### src/rtl/spi_chain_pkg.sv
// Shared widths, op encodings and FSM state type for the scan-chain master.
package spi_chain_pkg;
  localparam int DATA_WIDTH  = 16;
  localparam int ADDR_WIDTH  = 7;
  localparam int TOTAL_WIDTH = DATA_WIDTH + ADDR_WIDTH;

  localparam logic OP_WRITE = 1'b0;
  localparam logic OP_READ  = 1'b1;

  typedef enum logic [2:0] {
    ST_IDLE,
    ST_SHIFT_IN,
    ST_CAPTURE,
    ST_SHIFT_OUT,
    ST_DONE
  } state_t;
endpackage

### src/rtl/spi_chain_master_if.sv
// Command/response bundle between the front-end and the scan-chain master.
// Handshake: a command transfers on any rising edge where cmd_valid and cmd_ready
// are both 1; rsp_valid is a one-cycle pulse with no back-pressure.
interface spi_chain_master_if;
  import spi_chain_pkg::*;

  logic                  cmd_valid;
  logic                  cmd_ready;
  logic                  cmd_op;
  logic [ADDR_WIDTH-1:0] cmd_addr;
  logic [DATA_WIDTH-1:0] cmd_data;
  logic                  rsp_valid;
  logic [DATA_WIDTH-1:0] rsp_data;
  logic [ADDR_WIDTH-1:0] rsp_addr;
  state_t                fsm_state;

  modport master (
    input  cmd_valid, cmd_op, cmd_addr, cmd_data,
    output cmd_ready, rsp_valid, rsp_data, rsp_addr, fsm_state
  );

  modport slave (
    output cmd_valid, cmd_op, cmd_addr, cmd_data,
    input  cmd_ready, rsp_valid, rsp_data, rsp_addr, fsm_state
  );
endinterface

### src/rtl/spi_phase_gen.sv
// Bit-slot timing: four quarters per slot, non-overlapping phase clocks and slot pulses.
module spi_phase_gen #(
  parameter int QUARTER_CYCLES = 2
) (
  input  logic clk,
  input  logic reset,
  input  logic run,
  output logic clk_phase1,
  output logic clk_phase2,
  output logic slot_start,
  output logic sample_strobe,
  output logic slot_end
);
  localparam int QW = (QUARTER_CYCLES > 1) ? $clog2(QUARTER_CYCLES) : 1;
  localparam logic [QW-1:0] Q_LAST = QW'(QUARTER_CYCLES - 1);

  logic [QW-1:0] qcnt;
  logic [1:0]    quarter;
  logic          q_end;

  assign q_end = (qcnt == Q_LAST);

  // Counters sit at zero whenever the chain is not being clocked, so every
  // shifting state begins on a fresh Q0.
  always_ff @(posedge clk) begin
    if (reset || !run) begin
      qcnt    <= '0;
      quarter <= 2'd0;
    end else if (q_end) begin
      qcnt    <= '0;
      quarter <= (quarter == 2'd3) ? 2'd0 : quarter + 2'd1;
    end else begin
      qcnt    <= qcnt + QW'(1);
    end
  end

  assign clk_phase1    = run && (quarter == 2'd1);
  assign clk_phase2    = run && (quarter == 2'd3);
  assign slot_start    = run && (quarter == 2'd0) && (qcnt == '0);
  assign slot_end      = run && (quarter == 2'd3) && q_end;
  assign sample_strobe = slot_end;
endmodule

### src/rtl/spi_chain_master.sv
// Scan-chain master: frames commands onto the two-phase chain and returns the frame shifted out.
module spi_chain_master
  import spi_chain_pkg::*;
#(
  parameter int QUARTER_CYCLES = 2
) (
  input  logic                clk,
  input  logic                reset,
  spi_chain_master_if.master  bus,
  output logic                chain_reset_n,
  output logic                clk_phase1,
  output logic                clk_phase2,
  output logic                capture,
  output logic                spi_din,
  input  logic                spi_out
);
  localparam int BW = $clog2(TOTAL_WIDTH);
  localparam logic [BW-1:0] BIT_LAST = BW'(TOTAL_WIDTH - 1);

  state_t                 state, state_n;
  logic                   op_q;
  logic [BW-1:0]          bit_cnt;
  logic [TOTAL_WIDTH-1:0] tx, rx, rx_next;
  logic [DATA_WIDTH-1:0]  rsp_data_q;
  logic [ADDR_WIDTH-1:0]  rsp_addr_q;
  logic                   handshake, shifting, run, bit_last;
  logic                   slot_start, sample_strobe, slot_end;

  assign handshake = bus.cmd_valid && bus.cmd_ready;
  assign shifting  = (state == ST_SHIFT_IN) || (state == ST_SHIFT_OUT);
  assign run       = shifting || (state == ST_CAPTURE);
  assign bit_last  = (bit_cnt == BIT_LAST);
  assign rx_next   = {spi_out, rx[TOTAL_WIDTH-1:1]};

  spi_phase_gen #(.QUARTER_CYCLES(QUARTER_CYCLES)) u_phase (
    .clk           (clk),
    .reset         (reset),
    .run           (run),
    .clk_phase1    (clk_phase1),
    .clk_phase2    (clk_phase2),
    .slot_start    (slot_start),
    .sample_strobe (sample_strobe),
    .slot_end      (slot_end)
  );

  always_ff @(posedge clk) begin
    if (reset) state <= ST_IDLE;
    else       state <= state_n;
  end

  always_comb begin
    state_n = state;
    case (state)
      ST_IDLE:      if (handshake) state_n = ST_SHIFT_IN;
      ST_SHIFT_IN:  if (slot_end && bit_last) state_n = (op_q == OP_READ) ? ST_CAPTURE : ST_DONE;
      ST_CAPTURE:   if (slot_end) state_n = ST_SHIFT_OUT;
      ST_SHIFT_OUT: if (slot_end && bit_last) state_n = ST_DONE;
      ST_DONE:      state_n = ST_IDLE;
      default:      state_n = ST_IDLE;
    endcase
  end

  always_ff @(posedge clk) begin
    chain_reset_n <= ~reset;
    if (reset) begin
      op_q       <= OP_WRITE;
      bit_cnt    <= '0;
      tx         <= '0;
      rx         <= '0;
      rsp_data_q <= '0;
      rsp_addr_q <= '0;
    end else begin
      if (handshake) begin
        op_q    <= bus.cmd_op;
        tx      <= {(bus.cmd_op == OP_READ) ? {DATA_WIDTH{1'b0}} : bus.cmd_data, bus.cmd_addr};
        bit_cnt <= '0;
      end
      if (slot_end && shifting) bit_cnt <= bit_last ? '0 : bit_cnt + BW'(1);
      if (slot_end && (state == ST_SHIFT_IN)) tx <= tx >> 1;
      // The last sample lands on the same edge that enters DONE, so the
      // response is loaded from rx_next rather than rx.
      if (sample_strobe && shifting) rx <= rx_next;
      else if (slot_start && shifting && (bit_cnt == '0)) rx <= '0;
      if ((state_n == ST_DONE) && (state != ST_DONE)) begin
        rsp_data_q <= rx_next[TOTAL_WIDTH-1:ADDR_WIDTH];
        rsp_addr_q <= rx_next[ADDR_WIDTH-1:0];
      end
    end
  end

  assign capture       = (state == ST_CAPTURE);
  assign spi_din       = (state == ST_SHIFT_IN) && tx[0];
  assign bus.cmd_ready = (state == ST_IDLE) && !reset;
  assign bus.rsp_valid = (state == ST_DONE);
  assign bus.rsp_data  = rsp_data_q;
  assign bus.rsp_addr  = rsp_addr_q;
  assign bus.fsm_state = state;
endmodule

### src/flat_wrapper.sv
// flat-port wrapper written by rule: the top's interface ports become plain ports
module spi_chain_master_flat import spi_chain_pkg::*;
#(
  parameter int QUARTER_CYCLES = 2
)
  (clk, reset, chain_reset_n, clk_phase1, clk_phase2, capture, spi_din, spi_out, bus_cmd_valid, bus_cmd_op, bus_cmd_addr, bus_cmd_data, bus_cmd_ready, bus_rsp_valid, bus_rsp_data, bus_rsp_addr, bus_fsm_state);
  spi_chain_master_if bus_i ();
  input  logic clk;
  input  logic reset;
  output logic chain_reset_n;
  output logic clk_phase1;
  output logic clk_phase2;
  output logic capture;
  output logic spi_din;
  input  logic spi_out;
  input wire logic [$bits(bus_i.cmd_valid)-1:0] bus_cmd_valid;
  input wire logic [$bits(bus_i.cmd_op)-1:0] bus_cmd_op;
  input wire logic [$bits(bus_i.cmd_addr)-1:0] bus_cmd_addr;
  input wire logic [$bits(bus_i.cmd_data)-1:0] bus_cmd_data;
  output wire logic [$bits(bus_i.cmd_ready)-1:0] bus_cmd_ready;
  output wire logic [$bits(bus_i.rsp_valid)-1:0] bus_rsp_valid;
  output wire logic [$bits(bus_i.rsp_data)-1:0] bus_rsp_data;
  output wire logic [$bits(bus_i.rsp_addr)-1:0] bus_rsp_addr;
  output wire logic [$bits(bus_i.fsm_state)-1:0] bus_fsm_state;
  assign bus_i.cmd_valid = bus_cmd_valid;
  assign bus_i.cmd_op = bus_cmd_op;
  assign bus_i.cmd_addr = bus_cmd_addr;
  assign bus_i.cmd_data = bus_cmd_data;
  assign bus_cmd_ready = bus_i.cmd_ready;
  assign bus_rsp_valid = bus_i.rsp_valid;
  assign bus_rsp_data = bus_i.rsp_data;
  assign bus_rsp_addr = bus_i.rsp_addr;
  assign bus_fsm_state = bus_i.fsm_state;
  spi_chain_master #(.QUARTER_CYCLES(QUARTER_CYCLES)) u_core (.clk(clk), .reset(reset), .bus(bus_i), .chain_reset_n(chain_reset_n), .clk_phase1(clk_phase1), .clk_phase2(clk_phase2), .capture(capture), .spi_din(spi_din), .spi_out(spi_out));
endmodule
### config.mk
export PLATFORM = asap7
export DESIGN_NAME = spi_chain_master_flat
export DESIGN_NICKNAME = d
export VERILOG_FILES = /design/src/rtl/spi_chain_pkg.sv /design/src/rtl/spi_chain_master_if.sv /design/src/rtl/spi_phase_gen.sv /design/src/rtl/spi_chain_master.sv /design/src/flat_wrapper.sv
export SDC_FILE = /design/constraint.sdc
export NUM_CORES = 1
export LEC_CHECK = 0
export ABC_AREA = 1
export BUFFER_PORTS_ARGS = -buffer_cell BUFx2_ASAP7_75t_R
export CORE_AREA = 1.5 1.5 16.2 16.4
export CORNER = BC
export DETAILED_ROUTE_END_ITERATION = 10
export DIE_AREA = 0 0 17.7 17.9
export GPL_TIMING_DRIVEN = 0
export PLACE_DENSITY = 0.55
export SLEW_MARGIN = 20
export SYNTH_ARGS = -nofsm -noshare
export SYNTH_HDL_FRONTEND = slang
export SYNTH_HIERARCHICAL = 1
export SYNTH_MINIMUM_KEEP_SIZE = 0
export SYNTH_SLANG_ARGS = --single-unit
### constraint.sdc
# times in ps, capacitances in fF
create_clock -name clk -period 320 [get_ports clk]
set_clock_uncertainty 5 [all_clocks]
set_input_delay 32 -clock clk [delete_from_list [all_inputs] [get_ports clk]]
set_output_delay 32 -clock clk [all_outputs]
set_load 5 [all_outputs]
**After elaboration in Yosys (flattened, before gate mapping)**

Index checks and enable logic that the tools add are counted.

- Bits of input ports: 28
- Logic and storage cells: 67
- Flip-flop bits (word level): 82
- Output and inout port bits: 33

- Reduce and logical (&&, ||, !) cells: 27
- Bitwise operators: 2
- Equal/unequal tests: 9
- $add $sub $neg: 3
- Mux-type cells: 15

Operators by type and width:

| operator | count |
|---|---|
| $mux W23 | 2 |
| $mux W22 | 2 |
| $mux W16 | 1 |
| $mux W3 | 5 |
| $mux W5 | 3 |
| $logic_and A1 B1 Y1 | 14 |
| $pmux W3 S4 | 1 |
| $eq A3 B2 Y1 const B | 2 |
| $eq A3 B3 Y1 const B | 2 |
| $reduce_bool A2 Y1 | 3 |
| $add A5 B1 Y5 const B | 1 |
| $eq A5 B5 Y1 const B | 1 |
| $logic_not A5 Y1 | 1 |
| $reduce_or A2 Y1 | 2 |
| $eq A3 B1 Y1 const B | 1 |
| $logic_not A3 Y1 | 1 |
| $logic_or A1 B1 Y1 | 3 |
| $ne A3 B3 Y1 const B | 1 |
| $add A2 B1 Y2 const B | 1 |
| $eq A2 B1 Y1 const B | 1 |
| $eq A2 B2 Y1 const B | 1 |
| $logic_not A1 Y1 | 2 |
| $logic_not A2 Y1 | 1 |
| $mux W2 | 1 |
| 2 further kinds | 3 |

**Longest topological paths before layout**

Gate-level depths: netlist of the first run.

- Depth after elaboration: 10
- Mapped depth: 11
- Gate-level depth less buffers: 8

**By module**

Netlist of the first run, hierarchy kept.

By module, submodules not included:

| module | area an instance (µm²) | seq. area each (µm²) | instances | cells an instance |
|---|---|---|---|---|
| spi_chain_master | 61.163 | 22.745 | 1 | 477 |
| spi_phase_gen | 2.522 | 0.875 | 1 | 20 |

**Worst setup path before layout of the first run**

OpenSTA, ideal clock, no wires.

- Path kind: reg2reg
- Start: register u_core.state[0] (netlist: u_core/bus.fsm_state[0])
- End: register u_core.tx[10]
- Data required time: 301.1 ps
- Buffers on the path: 2
- Slack: 72.0 ps
- Setup time: 13.9 ps
- Period minus slack after synthesis: 248.0 ps
- Stages on the path, launching flop included: 10
- Arrival time: 229.2 ps
- Cell sequence: DFFHQNx1 > AND2x2 > NOR2x1 > AND4x2 > BUFx2 > NAND3x2 > NOR2x2 > BUFx2 > AOI22x1 > AOI21x1

- Word-level cells in the longest chain between the ends: 7
- Elaborated cells between the ends (all ways): 13
- Classes of those cells: 3 x eq/ne; 1 x mux; 9 x reduce/logical

RTL lines:

| item | RTL line | text |
|---|---|---|
| start, declared | spi_chain_master.sv:20 | `state_t state, state_n;` |
| start signal, assigned | spi_chain_master.sv:48 | `else state <= state_n;` |
| $eq A3 B1 Y1 / $eq A3 B2 Y1 (equally long branches) | spi_chain_master.sv:30 | `assign shifting = (state == ST_SHIFT_IN) \|\| (state == ST_SHIFT_OUT);` |
| $logic_or A1 B1 Y1 | spi_chain_master.sv:30 |  |
| $logic_or A1 B1 Y1 (*) | spi_chain_master.sv:31 | `assign run = shifting \|\| (state == ST_CAPTURE);` |
| via u_core.run | spi_chain_master.sv:26 | `logic handshake, shifting, run, bit_last;` |
| $logic_and A1 B1 Y1 (*) (2 in series) | spi_phase_gen.sv:40 | `assign slot_end = run && (quarter == 2'd3) && q_end;` |
| via u_core.sample_strobe | spi_chain_master.sv:27 | `logic slot_start, sample_strobe, slot_end;` |
| $logic_and A1 B1 Y1 (*) | spi_chain_master.sv:79 | `if (slot_end && (state == ST_SHIFT_IN)) tx <= tx >> 1;` |
| $mux W22 / $reduce_bool A2 Y1 (equally long branches) | -- |  |
| end signal, assigned | spi_chain_master.sv:75 | `tx <= {(bus.cmd_op == OP_READ) ? {DATA_WIDTH{1'b0}} : bus.cmd_data, bus.cmd_addr};` |
| end signal, assigned | spi_chain_master.sv:79 |  |
| end, declared | spi_chain_master.sv:23 | `logic [TOTAL_WIDTH-1:0] tx, rx, rx_next;` |

Mark *: on every way through the listed nets, which the timed path passes. The rest lies on a longest branch.
A chain may end at the register's enable or synchronous reset.

**Worst setup path in the final report of the first run**

- Start: register u_core.state[1] (netlist: u_core/bus.fsm_state[1])
- End: register u_core.rsp_data_q[11] (netlist: u_core/bus.rsp_data[11])

- Word-level cells in the longest chain between the ends: 10
- Elaborated cells between the ends (all ways): 19
- Classes of those cells: 5 x eq/ne; 5 x mux; 9 x reduce/logical

RTL lines:

| item | RTL line | text |
|---|---|---|
| $eq A3 B1 Y1 / $eq A3 B2 Y1 (equally long branches) | spi_chain_master.sv:30 |  |
| $logic_or A1 B1 Y1 | spi_chain_master.sv:30 |  |
| $logic_or A1 B1 Y1 (*) | spi_chain_master.sv:31 |  |
| via u_core.run | spi_chain_master.sv:26 |  |
| $logic_and A1 B1 Y1 (*) (2 in series) | spi_phase_gen.sv:40 |  |
| via u_core.sample_strobe | spi_chain_master.sv:27 |  |
| $logic_and A1 B1 Y1 | spi_chain_master.sv:55, spi_chain_master.sv:57 |  |
| $mux W3, on equally long branches | spi_chain_master.sv:57, spi_chain_master.sv:55 |  |
| $pmux W3 S4 (*) | spi_chain_master.sv:53 | `case (state)` |
| $eq A3 B3 Y1 (*) | spi_chain_master.sv:84 | `if ((state_n == ST_DONE) && (state != ST_DONE)) begin` |
| $logic_and A1 B1 Y1 (*) | spi_chain_master.sv:84 |  |
| end signal, assigned | spi_chain_master.sv:85 | `rsp_data_q <= rx_next[TOTAL_WIDTH-1:ADDR_WIDTH];` |
| end, declared | spi_chain_master.sv:24 | `logic [DATA_WIDTH-1:0] rsp_data_q;` |

Marked as above.

==> results.toml, run 1 <==
[drt]
drt_first_iter_violations = 47
drt_pre_antenna_iters = 2
route.detailed.drc = 0
post_drt_wl_per_cell_um = 1.74
detail_route.vias_per_cell = 5.91
total_number_of_vias = 4075
m3_length_um = 572
m4_length_um = 82
wirelength_um = 1200
antenna_left = 0
route.layer.m2.wl_um = 516

[placement]
portBuffers = 60
detailed_place_hpwl_um = 920
routabilityCongestion = 0.517
post_dp_cell_area_um2 = 71.2

[power_and_ir_drop]
power.density_nw_per_um2 = 10400
leakage_power_total_uw = 0.0470
irDropWorstVdd_mv = 2.98

[worst_setup_path]
timing.critical_path.max_delay_family = "simple AND/OR/NAND/NOR gates"
worstReg2RegStart = "u_core/bus.fsm_state[1]"
worstPathBufferInverterCount = 3
required_ps = 352
timing_worst_setup_path_type = "flip-flop to flip-flop"
crit_arrival_ps = 305
critical-path-slowest-cell = "DFFHQNx1"
timing.critical_path.cells = "AND2x2 > NOR2x1 > AND4x2 > BUFx2 > NAND3x2 > INVx1 > NAND2x2 > BUFx6f > OAI21x1 > AOI21x1"
timing.critical_path.fanout_max = 10
critical_path.endpoint_type = "flip-flop"
cp_slowest_stage_delay_ps = 49
cp-start-kind = "flip-flop"
critical_path.startpoint = "u_core/bus.fsm_state[1]"

[floorplan]
pin_count = 61
die_area_um2 = 317
initial_utilization_pct = 29.7
die_width_um = 17.7
dieHeight_um = 17.9
rows = 54
core-area_um2 = 214

[yosys]
synth-xor-area-share_pct = 0.252
synth.cell_area_um2 = 63.7
synthAdderAreaFrac_pct = 0
post_synth_num_cell_types = 26
number_of_instances_in_the_synthesized_netlist = 497
ys_seq_elements = 81
avg_synthesized_cell_area_um2 = 0.128
ys_seq_area_share_pct = 37.1
largest_family_of_logic_cells_by_synthesized_area = "simple AND/OR/NAND/NOR gates"
fraction_of_the_mapped_netlist_area_in_compound_gates_pct = 24.6
synth_warnings = 34
yosys.area_share.simple_pct = 27.2
net_count_after_synthesis = 525

[final_layout]
layout.cells.most_common_list = "88 x BUFx2, 84 x INVx1, 81 x DFFHQNx1"
fill_cells = 1017
fin_area_um2 = 74.1
post_route_cells_drive_above_1_share_pct = 27.3
fin_nets = 606
most_common_library_cell_in_the_layout_ignoring_fill_and_taps = "BUFx2"
flow.area_growth_from_synthesis_pct = 16.3
antennaDiodeCount = 0

[hold_path]
worst_hold_startpoint = "bus_cmd_addr[3]"
min_path_type = "primary input to flip-flop"

[grt]
grt_busiest_layer = "M2"
track_usage_pct = 4.73
grt_pass1_vias = 4057
groute.layer.m2.usage_pct = 10.2
grt_max_degree = 14
m4_usage_pct = 2.41
first_pass_grt_wire_length_um = 1970
global_route.overflow_total = 0
m3_capacity_usage_during_global_routing_pct = 9.36

[sta]
fin_crit_sh_pct = 85.3
timing.final.hold_violations = 0
timing.setup.tns_ps = 0
worst_max_slew_pin_slew_ps = 52.7
slew_viol_final = 0
min_clock_period_post_route_ps = 273
finalSetupViolCount = 0
rsz0062_at_grt = "false"
fmax_mhz = 3660
max_slew_margin_pct = 83.5

[clock_network]
cts_inserted_buffers = 9
numClockSinks = 81
tritoncts = "built"
number_of_h_tree_branching_levels = 3
post-cts-setup-buffers = 0
cts_max_path_buffers = 2
clk_latency_ps = 49
clk_transition_reported_paths_ps = 19
cts-root-buf = "BUFx4"

[run_status]
status = "finished clean"

[flow_run]
drv_cap = 0
==> flip-flops by register name, indices dropped and copies added, names as in the netlist <==
| register | count |
|---|---|
| u_core/tx | 23 |
| u_core/rx | 22 |
| u_core/bus.rsp_data | 16 |
| u_core/bus.rsp_addr | 7 |
| u_core/bit_cnt | 5 |
| u_core/bus.fsm_state | 3 |
| u_core/u_phase/quarter | 2 |
| u_core/chain_reset_n | 1 |
| u_core/op_q | 1 |
| u_core/u_phase/q_end | 1 |
==> synth_stat cells (all sizes together) <==
cell / number / area [µm²]
XOR2: 1 / 0.160
NAND2: 80 / 7.17
AO21: 2 / 0.175
DFFHQN: 81 / 23.6
AND2: 21 / 1.90
AOI22: 20 / 2.92
OAI21: 29 / 3.38
AND3: 7 / 0.627
INV: 91 / 4.16
BUF: 31 / 2.74
NOR2: 22 / 2.27
AND4: 4 / 0.437
NAND3: 28 / 4.62
NOR3: 1 / 0.292
AOI21: 79 / 9.21
==> where the power goes <==
group | switching (µW) | internal [µW]
Sequential | 2.62 | 387
Combinational | 54.6 | 28.2
Clock | 139 | 162
Total | 196 | 577
==> worst reg2reg max path: cells and delay by family (launching register included) <==
kind	cells	stage delay (ps)
AO/OA/AOI/OAI	2	23
flip-flops	1	49
AND/OR/NAND/NOR	5	118
buffers and inverters	3	67
==> timing repair <==
| action | CTS | global route |
|---|---|---|
| hold buffers | 7 | 3 |
| gates resized for setup | 0 | 0 |
| hold endpoints to repair | 8 | 3 |
==> metrics by stage <==
stage	utilization [%]	hold WS [ps]	setup WS, ps	instances	power [µW]
after floorplan	-	29.1	72.0	497	468
after global placement	33.3	36.1	53.4	665	485
after detailed placement	33.3	36.4	52.4	665	485
after CTS	34.5	0.540	49.1	687	779
after global routing	34.6	0.0269	38.2	690	794
final	34.6	1.97	47.1	690	773
==> metal layers <==
layer / share of wire [%] / up-vias
M3: 48 / 130
M1: - / 1725
M5: 2.4 / 0
M6: 0 / 0
M2: 43 / 2190
M7: 0 / -
M4: 6.8 / 30
==> final cells by class <==
| type | instances | area (µm²) | share of cell area, % |
|---|---|---|---|
| multi-input cells | 294 | 33.2 | 44.8 |
| flip-flops and latches | 81 | 23.6 | 31.9 |
| repair buffers | 70 | 5.10 | 6.89 |
| inverters | 91 | 4.16 | 5.61 |
| well taps | 108 | 3.15 | 4.25 |
| plain buffers | 31 | 2.74 | 3.70 |
| clock buffers | 13 | 1.94 | 2.62 |
| clock inverters | 2 | 0.175 | 0.236 |
==> logic make-up (layout without fill, tap and decap cells) <==
group / Yosys count / in the layout
buf+inv: 122 / 207
xor+xnor: 1 / 1
compound gates: 130 / 130
flops: 81 / 81
simple gates: 163 / 163
==> worst paths after layout <==
path / depth (start not counted) / slack [ps] / end
setup reg to reg: 10 / 47 / u_core/bus.rsp_data[11]
setup / recovery: 10 / 47 / u_core/bus.rsp_data[11]
hold / removal: 4 / 2 / u_core/tx[3]
hold reg to reg: 1 / 36 / u_core/op_q
Power figures use the tool's default switching activity.
==> run 2: changes to the inputs <==
CORE_AREA = 1.5 1.5 12.7 21.1   (was 1.5 1.5 16.2 16.4)
DIE_AREA = 0 0 14.2 22.6   (was 0 0 17.7 17.9)
==> results.toml, run 2 (synthesis results as in run 1) <==
[final_layout]
fill_cells = 1081
post_route_cells_drive_above_1_share_pct = 29.3
flow.area_growth_from_synthesis_pct = 19.8
most_common_library_cell_in_the_layout_ignoring_fill_and_taps = "BUFx2"
area_used_by_multi_input_combinational_logic_um2 = 33.2
largest_register = "u_core/tx"
layout.cells.most_common_list = "104 x BUFx2, 84 x INVx1, 81 x DFFHQNx1"
largest_reg_flops = 23
antennaDiodeCount = 0
sequential_cell_area_um2 = 23.6
fin_nets = 621

[grt]
first_pass_grt_wire_length_um = 1960
grt_pass1_vias = 4099
global_route.overflow_total = 0
track_usage_pct = 4.83
grt_max_degree = 14

[drt]
antenna_left = 0
drt_pre_antenna_iters = 3
detail_route.vias_per_cell = 5.47
total_number_of_vias = 4061
drt_first_iter_violations = 37
route.detailed.drc = 0
post_drt_wl_per_cell_um = 1.62
wirelength_um = 1210

[worst_setup_path]
critPathMostFrequentCell = "BUFx2"
crit_arrival_ps = 303
required_ps = 351
cp-start-kind = "flip-flop"
critical_path.endpoint_type = "flip-flop"
timing.critical_path.fanout_max = 10
timing_worst_setup_path_type = "flip-flop to flip-flop"
timing.critical_path.cells = "AND2x2 > NOR2x1 > AND4x2 > BUFx2 > NAND3x2 > NOR2x2 > BUFx2 > AOI22x1 > AOI21x1"
cp_slowest_stage_delay_ps = 50
critical-path-slowest-cell = "DFFHQNx1"

[clock_network]
clk_transition_reported_paths_ps = 20
cts-resized-gates = 0
clk_latency_ps = 49
cts_hold_repair.buffers = 19
number_of_h_tree_branching_levels = 3
cts_inserted_buffers = 9
cts_max_path_buffers = 2
cts-root-buf = "BUFx4"
tritoncts = "built"
post-cts-setup-buffers = 0
numClockSinks = 81

[placement]
portBuffers = 60
dp_slack_ps = 52.2
routabilityCongestion = 0.525
detailed_place_hpwl_um = 945

[power_and_ir_drop]
power.density_nw_per_um2 = 10300
irDropWorstVdd_mv = 6.06
leakage_power_total_uw = 0.0478

[flow_run]
drv_cap = 0

[sta]
timing.setup.tns_ps = 0
slew_viol_final = 0
worst_max_slew_pin_slew_ps = 53.8
fmax_mhz = 3680
fin_crit_sh_pct = 84.9
finalSetupViolCount = 0
timing.final.hold_violations = 0
rsz0062_at_grt = "false"
min_clock_period_post_route_ps = 272
hold_slack_ps = 1.81
max_slew_margin_pct = 83.2
post-route-worst-setup-slack_ps = 48.3

[floorplan]
initial_utilization_pct = 29.3
die_width_um = 14.2
core-area_um2 = 217
dieHeight_um = 22.6
pin_count = 61
rows = 72
die_area_um2 = 321

[hold_path]
min_path_type = "primary input to flip-flop"

[run_status]
status = "finished clean"
[run 2: cell types whose count changed in the layout (fill, tap and decap cells not counted), sizes merged]
cell,delta
BUF,+17
INV,-1
[run 2: power by group]
group,internal [µW],switching (µW)
registers,386,2.63
clock network,172,141
logic,31.3,55.1
[run 2: per-layer routing]
layer | track usage, % | routed length [µm] | part of all wire, % | vias to the layer above
M4 | 1.54 | 68 | 5.6 | 38
M2 | 9.37 | 445 | 37 | 2143
M7 | 0 | 0 | 0 | -
M6 | 0 | 0 | 0 | 0
M5 | 2.05 | 50 | 4.1 | 0
M1 | - | - | - | 1756
M3 | 10.4 | 640 | 53 | 124
[run 2: final cells by class]
| type | count | area share (%) |
|---|---|---|
| Inverter | 91 | 5.44 |
| Tap cell | 144 | 5.50 |
| Clock buffer | 15 | 2.79 |
| Clock inverter | 1 | 0.153 |
| Multi-Input combinational cell | 294 | 43.5 |
| Timing Repair Buffer | 85 | 8.12 |
| Buffer | 31 | 3.59 |
| Sequential cell | 81 | 30.9 |
[run 2: worst max-delay path: cells and delay by family, from the launching register on]
kind            cells  cell delay [ps]
flops               1               50
simple gates        5              113
compound gates      2               28
buf+inv             2               57
[run 2: final timing paths]
| path | start | to | slack, ps | cells after the start |
|---|---|---|---|---|
| max | u_core/bus.fsm_state[0] | u_core/tx[17] | 48 | 9 |
| min reg2reg | u_core/op_q | u_core/op_q | 37 | 1 |
| min | bus_cmd_valid | u_core/op_q | 2 | 3 |
| max reg2reg | u_core/bus.fsm_state[0] | u_core/tx[17] | 48 | 9 |
[run 2: metrics by stage]
stage	instances	total power [µW]	cell area (µm²)	utilization, %
2_1_floorplan	497	468	63.7	-
3_3_place_gp	701	485	72.3	33.3
3_5_place_dp	701	485	72.3	33.3
4_1_cts	736	798	75.9	34.9
5_1_grt	742	812	76.3	35.1
6_report	742	789	76.3	35.1
==> run 3: changes to the inputs <==
ABC_AREA = 0   (was 1)
CORE_AREA = 1.5 1.5 11.7 19.5   (was 1.5 1.5 12.7 21.1)
DIE_AREA = 0 0 13.2 21   (was 0 0 14.2 22.6)
PLACE_DENSITY = 0.56   (was 0.55)
clock period = 265 ps   (was 320 ps; I/O delays follow)
==> results.toml, run 3 <==
[flow_run]
drv_cap = 0

[worst_setup_path]
critical_path.startpoint = "u_core/bus.fsm_state[0]"
critical-path-slowest-cell = "DFFHQNx1"
timing.critical_path.fanout_max = 10
crit_arrival_ps = 294
cp-start-kind = "flip-flop"
required_ps = 306
cp_slowest_stage_delay_ps = 40
timing.critical_path.max_delay_family = "simple AND/OR/NAND/NOR gates"
timing.critical_path.cells = "BUFx6f > INVx4 > OA21x2 > AND4x2 > INVx2 > OR5x1 > BUFx6f > BUFx6f > OR3x1 > OA211x2"
worstReg2RegStart = "u_core/bus.fsm_state[0]"
worst_r2r_endpoint = "u_core/bus.rsp_addr[5]"
critPathMostFrequentCell = "BUFx6f"
reg2regPathDepth = 10
timing_worst_setup_path_type = "flip-flop to flip-flop"
reg2reg_slack_ps = 12
critical_path.endpoint_type = "flip-flop"
worstPathBufferInverterCount = 5

[grt]
grt_max_degree = 13
track_usage_pct = 5.44
first_pass_grt_wire_length_um = 1940
global_route.overflow_total = 0
grt_pass1_vias = 3929

[drt]
drt_pre_antenna_iters = 4
antenna_left = 0
route.detailed.drc = 0
m4_length_um = 78
wirelength_um = 1260
drt_first_iter_violations = 104
route.layer.m2.wl_um = 446
m3_length_um = 695
total_number_of_vias = 4040
detail_route.vias_per_cell = 6.36
post_drt_wl_per_cell_um = 1.98

[clock_network]
cts-root-buf = "BUFx4"
cts_max_path_buffers = 2
clk_latency_ps = 47
clk_transition_reported_paths_ps = 19
cts_inserted_buffers = 9
tritoncts = "built"
number_of_h_tree_branching_levels = 3
numClockSinks = 81

[placement]
portBuffers = 60
routabilityCongestion = 0.530
dp_slack_ps = -19.4
detailed_place_hpwl_um = 939
post_dp_cell_area_um2 = 61.4
placedCellCount = 604

[yosys]
avg_synthesized_cell_area_um2 = 0.129
ys_seq_elements = 81
net_count_after_synthesis = 440
synth_most_common_cell = "DFFHQNx1"
synth_warnings = 34
yosysTopAreaCell = "DFFHQNx1"
post_synth_num_cell_types = 32
ys_seq_area_share_pct = 44.5
top_cell_types_by_occurrence_after_synthesis = "81 x DFFHQNx1, 75 x INVx1, 42 x AO32x1"
synth_largest_type_area_fraction_pct = 44.5
synth.cell_area_um2 = 53.1
netlist_top_cells_area = "DFFHQNx1 44%, AO32x1 9.2%, INVx1 6.2%, OA21x2 5.8%, AND3x1 5.3%"
number_of_instances_in_the_synthesized_netlist = 412
postSynth.asyncResetShare_pct = 0
ys.flop_type = "DFFHQNx1"

[final_layout]
most_common_library_cell_in_the_layout_ignoring_fill_and_taps = "BUFx2"
fin_area_um2 = 64.8
largest_reg_flops = 23
flow.area_growth_from_synthesis_pct = 21.9
fin_nets = 527
largest_register = "u_core/tx"
layout.cells.most_common_list = "102 x BUFx2, 81 x DFFHQNx1, 74 x INVx1"
layout.core_utilization_pct = 35.8
antennaDiodeCount = 0
final_cells = 635
post_route_cells_drive_above_1_share_pct = 39.2

[hold_path]
timing.hold.worst_endpoint = "u_core/tx[9]"
min_path_type = "primary input to flip-flop"
worst_hold_startpoint = "bus_cmd_data[2]"
hold_depth = 3

[power_and_ir_drop]
clock_power_share_pct = 37.8
irDropWorstVdd_mv = 5.00
swShare_pct = 23.2
total_switching_power_uw = 204
comb_power_share_pct = 8.7
power.density_nw_per_um2 = 13600
cell_internal_pwr_uw = 675
seq_power_share_pct = 53.5
leakage_power_total_uw = 0.0416

[sta]
post-route-worst-setup-slack_ps = 12.1
min_clock_period_post_route_ps = 253
fmax_mhz = 3950
max_slew_margin_pct = 83.6
rsz0062_at_grt = "false"
timing.final.hold_violations = 0
slew_viol_final = 0
finalSetupViolCount = 0
worst_max_slew_pin_slew_ps = 52.6
fin_crit_sh_pct = 95.5

[floorplan]
dieHeight_um = 21
rows = 66
core-area_um2 = 181
initial_utilization_pct = 29.4
die_area_um2 = 277
die_width_um = 13.2
pin_count = 61

[run_status]
status = "finished clean"
==> run 3: cell count changes after synthesis, sizes merged, moves of 25 or more <==
cell   delta
OAI21    -27
AOI21    -75
NAND2    -79
OA21     +30
AND3     +25
AO32     +42
==> run 3: timing repair <==
action                                 4_1_cts  5_1_grt
gates resized for setup                      4        3
cloned                                       0        1
setup buffers                                2        4
endpoints found under the hold margin       10        2
setup endpoints to repair                   32       27
hold buffers                                 8        2
==> run 3: worst min-delay path: stages <==
cell	delay, ps
BUFx2	11
AO32x1	16
OA21x2	16
==> run 3: layer usage <==
layer  vias up  share of wire, %  global-route usage (%)
M1        1625                 -                       -
M2        2193                36                    9.87
M3         182                55                    12.6
M4          40               6.2                    1.94
M5           0               2.8                    1.66
M6           0                 0                       0
M7           -                 0                       0
==> run 3: power groups by stage <==
stage                     registers [µW]  logic, µW  clock network (µW)
final                                470       76.8                 332
after global routing                 470       80.1                 347
after CTS                            470       74.4                 335
after detailed placement             487       70.8                   0
after global placement               487       70.5                   0
after floorplan                      487       52.4                   0
==> run 3: cell type report <==
cell class	count	area (µm²)
multi-input cells	215	22.9
fillers	919	116
clock buffers	14	1.81
repair buffers	77	5.70
clock inverters	1	0.0729
flip-flops and latches	81	23.6
inverters	78	3.50
plain buffers	37	3.35
well taps	132	3.85
==> run 3: how the worst max path moves through the flow <==
stage	to	slack [ps]	cells after the start
finish	u_core/bus.rsp_addr[5]	12	10
global route	u_core/bus.rsp_data[1]	5	10
CTS	u_core/bus.rsp_data[12]	0.6	11
detailed placement	u_core/bus.rsp_data[13]	-19	10
global placement	u_core/bus.rsp_data[13]	-19	10
floorplan	u_core/bus.rsp_data[12]	0.5	11
==> run 3: logic make-up (layout without fill, tap and decap cells) <==
| group | count (synthesis) | count (layout) | share of synthesized area (%) |
|---|---|---|---|
| DFF | 81 | 81 | 44.5 |
| AOI/OAI and AO/OA | 107 | 107 | 23.4 |
| and+or+nand+nor | 107 | 107 | 19.3 |
| xor gates and xnor gates | 1 | 1 | 0.329 |
| buffers and inverters | 116 | 207 | 12.5 |
==> run 3: metrics by stage <==
step / TNS, ps / total power, µW / hold WS, ps
after CTS: 0 / 879 / 0.618
final: 0 / 879 / 3.07
after floorplan: 0 / 539 / 26.7
after detailed placement: -401 / 558 / 37.0
after global placement: -385 / 558 / 36.5
after global routing: 0 / 897 / 0.202
